<file path="src/rtl/mapper90_irq_pkg.sv">
// mapper90_irq_pkg
// Shared definitions for the mapper-90 scanline/cycle IRQ controller:
//   - register offsets within the $C000-$C007 window
//   - event-source, count-direction and prescaler-width encodings
//   - bit positions of the fields inside the mode register
//   - the load-value helper used by the prescaler and counter loads
package mapper90_irq_pkg;

  // Register offsets (cpu_addr[2:0])
  localparam logic [2:0] OFS_ENABLE = 3'd0;
  localparam logic [2:0] OFS_MODE   = 3'd1;
  localparam logic [2:0] OFS_ACK    = 3'd2;
  localparam logic [2:0] OFS_ARM    = 3'd3;
  localparam logic [2:0] OFS_PRE    = 3'd4;
  localparam logic [2:0] OFS_CNT    = 3'd5;
  localparam logic [2:0] OFS_XOR    = 3'd6;
  localparam logic [2:0] OFS_NONE   = 3'd7;

  // Mode register bit positions
  localparam int MODE_SRC_LSB   = 0;
  localparam int MODE_SRC_MSB   = 1;
  localparam int MODE_WIDTH_BIT = 2;
  localparam int MODE_DIR_LSB   = 6;
  localparam int MODE_DIR_MSB   = 7;

  typedef enum logic [1:0] {
    SRC_M2  = 2'b00,  // every m2 cycle
    SRC_A12 = 2'b01,  // filtered PPU A12 rise
    SRC_RD  = 2'b10,  // external PPU read event
    SRC_WR  = 2'b11   // any CPU write strobe
  } src_e;

  typedef enum logic [1:0] {
    DIR_HALT0 = 2'b00,
    DIR_UP    = 2'b01,
    DIR_DOWN  = 2'b10,
    DIR_HALT1 = 2'b11
  } dir_e;

  typedef enum logic {
    WIDTH_8 = 1'b0,
    WIDTH_3 = 1'b1
  } width_e;

  // Only the mode bits that influence behaviour are kept; bits [5:3] have
  // no function and are not stored.
  typedef struct packed {
    dir_e   dir;
    width_e width;
    src_e   src;
  } mode_t;

  function automatic mode_t decode_mode(input logic [7:0] data);
    mode_t m;
    m.dir   = dir_e'(data[MODE_DIR_MSB:MODE_DIR_LSB]);
    m.width = width_e'(data[MODE_WIDTH_BIT]);
    m.src   = src_e'(data[MODE_SRC_MSB:MODE_SRC_LSB]);
    return m;
  endfunction

  // Loads are XOR-scrambled, and additionally inverted when counting up so
  // that software writes "distance to wrap" in either direction.
  function automatic logic [7:0] load_value(input logic [7:0] data,
                                            input logic [7:0] xr,
                                            input logic       up);
    return data ^ xr ^ {8{up}};
  endfunction

endpackage

</file>
<file path="src/rtl/mapper90_a12_filter.sv">
// mapper90_a12_filter
// Turns the raw, asynchronous PPU A12 line into a one-cycle event on m2.
// A rise only counts after A12_FILTER consecutive low synchronised samples,
// which rejects the short A12 blips seen during background fetches.
//
// Ports
//   m2_i     : clock (CPU M2)
//   rst_n_i  : synchronous active-low reset
//   a12_i    : raw PPU A12
//   evt_o    : one-cycle filtered rise event (combinational from flops)
module mapper90_a12_filter #(
  parameter int A12_FILTER = 3
) (
  input  logic m2_i,
  input  logic rst_n_i,
  input  logic a12_i,
  output logic evt_o
);

  // A zero filter still needs one low sample to define a rise.
  localparam int LIMV = (A12_FILTER < 1) ? 1 : A12_FILTER;
  localparam int CW   = $clog2(LIMV + 1);
  localparam logic [CW-1:0] LIM = CW'(LIMV);

  logic [1:0]    sync_q, sync_d;
  logic [CW-1:0] low_q, low_d;
  logic          a12_s;

  assign a12_s = sync_q[1];

  always_comb begin
    sync_d = {sync_q[0], a12_i};
    low_d  = low_q;
    // Run length of low samples, saturating at the filter limit.
    if (a12_s) begin
      low_d = '0;
    end else if (low_q != LIM) begin
      low_d = low_q + 1'b1;
    end
  end

  always_ff @(posedge m2_i) begin
    if (!rst_n_i) begin
      sync_q <= '0;
      low_q  <= '0;
    end else begin
      sync_q <= sync_d;
      low_q  <= low_d;
    end
  end

  // low_q clears the cycle after A12 is seen high, so this is one cycle wide.
  assign evt_o = a12_s && (low_q >= LIM);

endmodule

</file>
<file path="src/rtl/mapper90_irq_ctrl.sv">
// mapper90_irq_ctrl
// Mapper-90 style IRQ block: a prescaler (8- or 3-bit) feeding an 8-bit
// counter, stepped up or down by a selectable event source. A counter wrap
// while enabled pulls the active-low IRQ, which stays low until acknowledged.
//
// Ports
//   m2           : CPU M2, the only clock
//   rst_n        : synchronous active-low reset
//   wr_en        : one-cycle CPU write strobe for $C000-$C007
//   wr_addr      : register offset
//   wr_data      : write data
//   ppu_a12      : raw PPU A12 (asynchronous)
//   ppu_rd_evt   : synchronised one-cycle PPU read event
//   irq          : active-low IRQ, registered
//   irq_en       : enable state
//   irq_count    : counter value
//   irq_prescale : prescaler value
module mapper90_irq_ctrl
  import mapper90_irq_pkg::*;
#(
  parameter int A12_FILTER = 3
) (
  input  logic       m2,
  input  logic       rst_n,
  input  logic       wr_en,
  input  logic [2:0] wr_addr,
  input  logic [7:0] wr_data,
  input  logic       ppu_a12,
  input  logic       ppu_rd_evt,
  output logic       irq,
  output logic       irq_en,
  output logic [7:0] irq_count,
  output logic [7:0] irq_prescale
);

  mode_t      mode_q, mode_d;
  logic [7:0] xor_q, xor_d;
  logic [7:0] pre_q, pre_d;
  logic [7:0] cnt_q, cnt_d;
  logic       en_q, en_d;
  logic       irq_q, irq_d;

  logic       a12_evt;
  logic       wr_enable, wr_mode, wr_ack, wr_arm, wr_pre, wr_cnt, wr_xor;
  logic       dir_up, dir_dn;
  logic       evt, step;
  logic [7:0] ld_val;
  logic [7:0] pre_inc, pre_dec, cnt_inc, cnt_dec;
  logic       pre_at_top, pre_at_zero;
  logic       pre_wrap, cnt_wrap;

  mapper90_a12_filter #(
    .A12_FILTER(A12_FILTER)
  ) u_a12_filter (
    .m2_i    (m2),
    .rst_n_i (rst_n),
    .a12_i   (ppu_a12),
    .evt_o   (a12_evt)
  );

  assign wr_enable = wr_en && (wr_addr == OFS_ENABLE);
  assign wr_mode   = wr_en && (wr_addr == OFS_MODE);
  assign wr_ack    = wr_en && (wr_addr == OFS_ACK);
  assign wr_arm    = wr_en && (wr_addr == OFS_ARM);
  assign wr_pre    = wr_en && (wr_addr == OFS_PRE);
  assign wr_cnt    = wr_en && (wr_addr == OFS_CNT);
  assign wr_xor    = wr_en && (wr_addr == OFS_XOR);

  assign dir_up = (mode_q.dir == DIR_UP);
  assign dir_dn = (mode_q.dir == DIR_DOWN);

  // Event source uses the registered mode, so a mode write only affects
  // events from the following cycle.
  always_comb begin
    evt = 1'b0;
    case (mode_q.src)
      SRC_M2:  evt = 1'b1;
      SRC_A12: evt = a12_evt;
      SRC_RD:  evt = ppu_rd_evt;
      SRC_WR:  evt = wr_en;
      default: evt = 1'b0;
    endcase
  end

  assign step   = evt && (dir_up || dir_dn);
  assign ld_val = load_value(wr_data, xor_q, dir_up);

  assign pre_inc = pre_q + 8'd1;
  assign pre_dec = pre_q - 8'd1;
  assign cnt_inc = cnt_q + 8'd1;
  assign cnt_dec = cnt_q - 8'd1;

  assign pre_at_top  = (mode_q.width == WIDTH_3) ? (pre_q[2:0] == 3'b111)
                                                 : (pre_q == 8'hFF);
  assign pre_at_zero = (mode_q.width == WIDTH_3) ? (pre_q[2:0] == 3'b000)
                                                 : (pre_q == 8'h00);

  // A load on the same cycle swallows the event for that register.
  assign pre_wrap = step && !wr_pre && (dir_up ? pre_at_top : pre_at_zero);
  assign cnt_wrap = pre_wrap && !wr_cnt &&
                    (dir_up ? (cnt_q == 8'hFF) : (cnt_q == 8'h00));

  always_comb begin
    pre_d = pre_q;
    if (wr_pre) begin
      if (mode_q.width == WIDTH_3) begin
        pre_d = {pre_q[7:3], ld_val[2:0]};
      end else begin
        pre_d = ld_val;
      end
    end else if (step) begin
      if (mode_q.width == WIDTH_3) begin
        pre_d = {pre_q[7:3], dir_up ? pre_inc[2:0] : pre_dec[2:0]};
      end else begin
        pre_d = dir_up ? pre_inc : pre_dec;
      end
    end
  end

  always_comb begin
    cnt_d = cnt_q;
    if (wr_cnt) begin
      cnt_d = ld_val;
    end else if (pre_wrap) begin
      cnt_d = dir_up ? cnt_inc : cnt_dec;
    end
  end

  always_comb begin
    mode_d = mode_q;
    xor_d  = xor_q;
    en_d   = en_q;
    if (wr_mode)   mode_d = decode_mode(wr_data);
    if (wr_xor)    xor_d  = wr_data;
    if (wr_enable) en_d   = wr_data[0];
    if (wr_ack)    en_d   = 1'b0;
    if (wr_arm)    en_d   = 1'b1;
  end

  // The enable written this cycle gates a coincident wrap, so arming and
  // wrapping together raises the IRQ; an acknowledge always wins.
  always_comb begin
    irq_d = irq_q;
    if (wr_ack) begin
      irq_d = 1'b1;
    end else if (cnt_wrap && en_d) begin
      irq_d = 1'b0;
    end
  end

  always_ff @(posedge m2) begin
    if (!rst_n) begin
      mode_q <= '0;
      xor_q  <= '0;
      pre_q  <= '0;
      cnt_q  <= '0;
      en_q   <= 1'b0;
      irq_q  <= 1'b1;
    end else begin
      mode_q <= mode_d;
      xor_q  <= xor_d;
      pre_q  <= pre_d;
      cnt_q  <= cnt_d;
      en_q   <= en_d;
      irq_q  <= irq_d;
    end
  end

  assign irq          = irq_q;
  assign irq_en       = en_q;
  assign irq_count    = cnt_q;
  assign irq_prescale = pre_q;

endmodule
</file>
<file path="config.mk">
export PLATFORM = ihp-sg13g2
export DESIGN_NAME = mapper90_irq_ctrl
export DESIGN_NICKNAME = d
export VERILOG_FILES = /design/src/rtl/mapper90_irq_pkg.sv /design/src/rtl/mapper90_a12_filter.sv /design/src/rtl/mapper90_irq_ctrl.sv
export SDC_FILE = /design/constraint.sdc
export NUM_CORES = 1
export LEC_CHECK = 0
export BUFFER_PORTS_ARGS = -buffer_cell sg13g2_buf_2
export CORE_AREA = 25 25 123 126
export DETAILED_ROUTE_END_ITERATION = 8
export DIE_AREA = 0 0 148 151
export GPL_TIMING_DRIVEN = 0
export PLACE_DENSITY = 0.74
export SLEW_MARGIN = 10
export SYNTH_ARGS = -nofsm -noshare
export SYNTH_HDL_FRONTEND = slang
export SYNTH_SLANG_ARGS = --single-unit
</file>
<file path="constraint.sdc">
create_clock -name m2 -period 1.5 [get_ports m2]
set_clock_uncertainty 0.2 [all_clocks]
set_input_delay 0.45 -clock m2 [delete_from_list [all_inputs] [get_ports m2]]
set_output_delay 0.45 -clock m2 [all_outputs]
set_load 0.005 [all_outputs]
</file>
==> flow_summary.toml, run 1 <==
[outcome]
status = "complete, but fails checks"
violations = "setup timing"

[global_routing]
grt_pass1_wl_microns = 13700
grt-ovfl-total = 0
grt_max_degree = 9
grt_use_total_pct = 5.54
antenna_found_initial = 0
grt_pass1_vias = 2222

[route]
vias = 2229
drt_iter0_markers = 178
firstDrtPassIters = 4
wire_per_inst_microns = 22.8
wl_microns = 9040
viasPerCell = 5.61
antenna_left = 0
drcViolationCount = 0

[yosys]
synth_ff_type = "dfrbpq_1"
ys_seq_elements = 35
postSynthAreaPerCell_sq_um = 15.2
ys_seq_area_share_pct = 41.0
yosys.area_share.xor_xnor_pct = 10.1
muxShareOfSynthArea_pct = 2.17
synth_cells = 275
synth_comb_area_leader = "simple AND/OR/NAND/NOR gates"
synth_compound_area_share_pct = 16.4
synth_warnings = 1
ys_types = 37
syn_area_sq_mm = 0.00419
synthSimpleGateAreaFrac_pct = 25.2

[worst_hold_path]
worstHoldPathCells = 1
hp-class = "reg2reg"

[critical_path]
crit_slowest_cell = "dfrbpq_2"
cp_max_fo = 8
reg2reg_depth = 8
critPathRequiredTime_ps = 1400
crit_type = "reg2reg"
worstPathArrival_ps = 1420
cp_num_buf_inv = 2
worst_setup_path_end_kind = "register"
cp_top_family = "compound AO/OA/AOI/OAI gates"
slowest_delay_ps = 190
critPathMostFrequentCell = "buf_8"
crit_cells = 8
critPathLaunchType = "register"
crit_chain = "nand2b_2 -> buf_8 -> nand4_1 -> a21o_1 -> buf_8 -> a221oi_1 -> xnor2_1 -> a21oi_1"

[final_layout]
drive_gt1_share_pct = 19.9
fill_cells = 565
layout_commonest_cell = "buf_1"
n_antenna_cell = 0
syn_to_final_growth_pct = 27.4
final_cell_mix = "buf_1, buf_2, tiehi"
final_cells = 397
nets = 410

[place]
place_ws_ps = -442
dp.cells = 353
dp_hpwl_microns = 6890
routabilityCongestion = 0.491
io_buffers = 32

[timing]
hold_violations = 0
drv_fanout = 0
tightest_slew_ps = 334
finalSetupViolations = 3
max_freq_ghz = 0.656
fin_crit_ps = 1520
slew_violations = 0
timing.final.crit_share_pct = 102
max_slew_margin_pct = 86.7
setup_ws_ps = -24.4
rsz0062_at_grt = "yes"

[die]
pin_count = 34
core_area_sq_mm = 0.00958
die_w_microns = 148
rows = 26
initial_core_util_pct = 43.7
dieArea_sq_mm = 0.0223
die_y_microns = 151
num_tap_cells = 0

[clock_tree]
clk_path_buf_depth = 2
cts-buffers-inserted = 9
root_buffer = "buf_4"
numClockSinks = 35
htree_levels = 3
cts_tree = "done"
path_clk_slew_ps = 40
clk_latency_ps = 230

[flow_run]
max-cap-violations = 0

[power]
power.density_mw_per_mm2 = 409
ir_worst_vdd_mv = 8.52
leakagePower_nw = 286
cell usage after synthesis (all sizes together) (6+ instances only):
library cell  instances  area, sq um
nor2b                 9         88.9
dfrbpq               35         1710
o21ai                22          200
buf                  12          145
nand3b                7         88.9
nand3                12          109
nor3                  8         79.8
a22oi                 6         65.1
nand2                28          203
nand2b                9         87.1
a21oi                32          296
a221oi                7          102
inv                   9         49.0
nor2                 19          138
xnor2                24          348
final timing paths:
kind                                               end                    from  slack (ps)
worst max register to register            irq_count[7]               mode_q[4]         -20
worst min register to register  u_a12_filter.sync_q[1]  u_a12_filter.sync_q[0]          70
worst min-delay path            u_a12_filter.sync_q[1]  u_a12_filter.sync_q[0]          70
worst max-delay path                      irq_count[7]               mode_q[4]         -20
worst register-to-register path: cells and delay by family (launching register included):
| family | cells | stage delay (ps) |
|---|---|---|
| AO/OA/AOI/OAI | 3 | 430 |
| AND/OR/NAND/NOR | 2 | 260 |
| flip-flops | 1 | 190 |
| buffers and inverters | 2 | 180 |
| XOR/XNOR | 1 | 140 |
stage by stage:
stage / hold slack, ps / total power, mW / util, % / TNS [ps] / instance area, sq um
6_report: 74.4 / 2.18 / 55.7 / -45.0 / 5330
5_1_grt: 93.6 / 2.27 / 55.7 / -645 / 5330
2_1_floorplan: 49.0 / 1.57 / - / -242 / 4430
3_5_place_dp: 63.8 / 1.67 / 50.2 / -7660 / 4810
4_1_cts: 75.5 / 2.15 / 54.0 / -44.9 / 5170
3_3_place_gp: 51.1 / 1.66 / 49.3 / -5860 / 4720
registers in the layout (all words and copies together) (netlist names):
signal / flops
irq: 1
irq_en: 1
xor_q: 8
irq_count: 8
u_a12_filter.low_q: 2
u_a12_filter.sync_q: 2
irq_prescale: 8
mode_q: 5
cells by family after synthesis:
group | count (synthesis)
flip-flops | 35
AND/OR/NAND/NOR | 114
XOR/XNOR | 29
other | 1
multiplexers | 5
AO/OA/AOI/OAI | 69
buffers and inverters | 22
area by class of cell:
type	count	area [sq um]	area share (%)
Clock buffer	9	131	2.45
Buffer	12	136	2.55
Timing Repair Buffer	75	715	13.4
Inverter	9	49.0	0.919
Clock inverter	5	27.2	0.511
Sequential cell	35	1730	32.4
Multi-Input combinational cell	217	2290	43.0
Tie cell	35	254	4.77
per-layer routing:
metal	vias to the layer above	track usage, %	wire length, microns
Metal1	1196	-	-
Metal2	987	14.6	5010
Metal3	46	8.19	3740
Metal4	0	0.191	290
Metal5	-	0	0
repair_timing:
item,4_1_cts,5_1_grt
hold buffers,0,0
gates resized for setup,18,14
setup endpoints to repair,23,16
pin swaps,16,18
setup buffers,19,14
power by group:
part           internal (mW)  total [mW]  switching (mW)
logic                  0.192       0.374           0.181
registers               1.31        1.34          0.0291
clock network          0.230       0.462           0.233
total                   1.73        2.18           0.443
No activity file was read; power rests on OpenSTA's default activity.
==> run 2, diff against run 1 <==
--- a/config.mk
+++ b/config.mk
@@ -11,6 +11,7 @@
 export DIE_AREA = 0 0 148 151
 export GPL_TIMING_DRIVEN = 0
 export PLACE_DENSITY = 0.74
+export SKIP_CTS_REPAIR_TIMING = 1
 export SLEW_MARGIN = 10
 export SYNTH_ARGS = -nofsm -noshare
 export SYNTH_HDL_FRONTEND = slang
==> run 2 against run 1 <==
- the run still ends with setup timing unresolved
- core utilization fell by 1.3 points
- sequential share of layout area rose by 0.77 points
- worst setup slack got worse by 49 ps
- routed wire length fell by 2.2%
- global-route usage fell by 0.17 points
- worst hold slack got worse by 1.0 ps
- highest routed layer is now Metal5
==> flow_summary.toml, run 2 (synthesized netlist as in run 1, its figures left out) <==
[global_routing]
grt_pass1_wl_microns = 13100
grt_max_degree = 9
antenna_found_initial = 0
grt_use_total_pct = 5.36
grt_pass1_vias = 2114
grt-ovfl-total = 0

[clock_tree]
clk_path_buf_depth = 2
htree_levels = 3
cts_tree = "done"
numClockSinks = 35
cts-buffers-inserted = 9
root_buffer = "buf_4"
clk_latency_ps = 230
path_clk_slew_ps = 40

[worst_hold_path]
hp-class = "reg2reg"

[timing]
hold_violations = 0
fin_crit_ps = 1570
tightest_slew_ps = 341
max_slew_margin_pct = 86.4
finalSetupViolations = 7
timing.final.crit_share_pct = 105
setup_ws_ps = -72.9
max_freq_ghz = 0.636
rsz0062_at_grt = "yes"
slew_violations = 0
drv_fanout = 0

[final_layout]
drive_gt1_share_pct = 19.1
syn_to_final_growth_pct = 24.4
final_cell_mix = "buf_2, tiehi, a21oi_1"
nets = 396
final_area_sq_mm = 0.00521
n_antenna_cell = 0

[die]
die_y_microns = 151
pin_count = 34
rows = 26
die_w_microns = 148
core_area_sq_mm = 0.00958
dieArea_sq_mm = 0.0223
num_tap_cells = 0
initial_core_util_pct = 43.7

[power]
power.density_mw_per_mm2 = 414
leakagePower_nw = 290
p_total_mw = 2.16
ir_worst_vdd_mv = 8.35

[route]
vias = 2197
wl_microns = 8840
wire_per_inst_microns = 23.1
drt_iter0_markers = 202
antenna_left = 0
drcViolationCount = 0
viasPerCell = 5.74
firstDrtPassIters = 4

[critical_path]
critPathLaunchType = "primary input"
worst_setup_path_end_kind = "register"
crit_type = "in2reg"
worstPathArrival_ps = 1470
cp_max_fo = 8
critPathRequiredTime_ps = 1400

[place]
io_buffers = 32
dp_hpwl_microns = 6890
dpl_cell_area_sq_mm = 0.00481
routabilityCongestion = 0.491

[outcome]
status = "complete, but fails checks"
violations = "setup timing"

[flow_run]
max-cap-violations = 0
## run 2: changes by cell type in the layout (fill, tap and decap cells not counted), sizes merged
cell	delta
buf	-14
## run 2: metrics by stage
stage | std cells | utilization [%] | TNS (ps) | setup WS [ps] | hold WS [ps]
after global placement | 341 | 49.3 | -5860 | -321 | 51.1
after CTS | 367 | 51.9 | -2660 | -287 | 75.5
after detailed placement | 353 | 50.2 | -7660 | -442 | 63.8
after global routing | 383 | 54.4 | -1130 | -166 | 93.6
final | 383 | 54.4 | -311 | -72.9 | 73.3
after floorplan | 309 | - | -242 | -35.5 | 49.0
## run 2: worst max-delay path, cell delays in order
cell	delay, ps
buf_2	80
nand2_2	90
nand2b_2	180
dlygate4sd2_1	270
buf_1	170
o21ai_1	180
a21oi_1	60
## run 2: final timing paths
kind | startpoint | end | slack [ps] | cells after the start
setup reg to reg | irq_prescale[0] | irq_count[7] | -70 | 8
hold / removal | u_a12_filter.sync_q[0] | u_a12_filter.sync_q[1] | 70 | 1
setup / recovery | wr_en | irq_count[7] | -70 | 7
hold reg to reg | u_a12_filter.sync_q[0] | u_a12_filter.sync_q[1] | 70 | 1
## run 2: cell type report
cell class,instances,area (sq um)
repair buffers,60,579
tie cells,35,254
plain buffers,13,160
inverters,9,49.0
flip-flops and latches,35,1730
multi-input cells,217,2280
clock buffers,9,131
clock inverters,5,27.2
fillers,577,4370
## run 2: power by group
part / switching [mW] / internal, mW
sequential: 0.0303 / 1.31
combinational: 0.173 / 0.183
clock: 0.228 / 0.230
## run 2: metal layers
metal,vias up,wire length (microns),global-route usage [%]
Metal3,54,3640,8.11
Metal2,971,4790,14.1
Metal1,1170,-,-
Metal4,2,393,0
Metal5,-,10,0
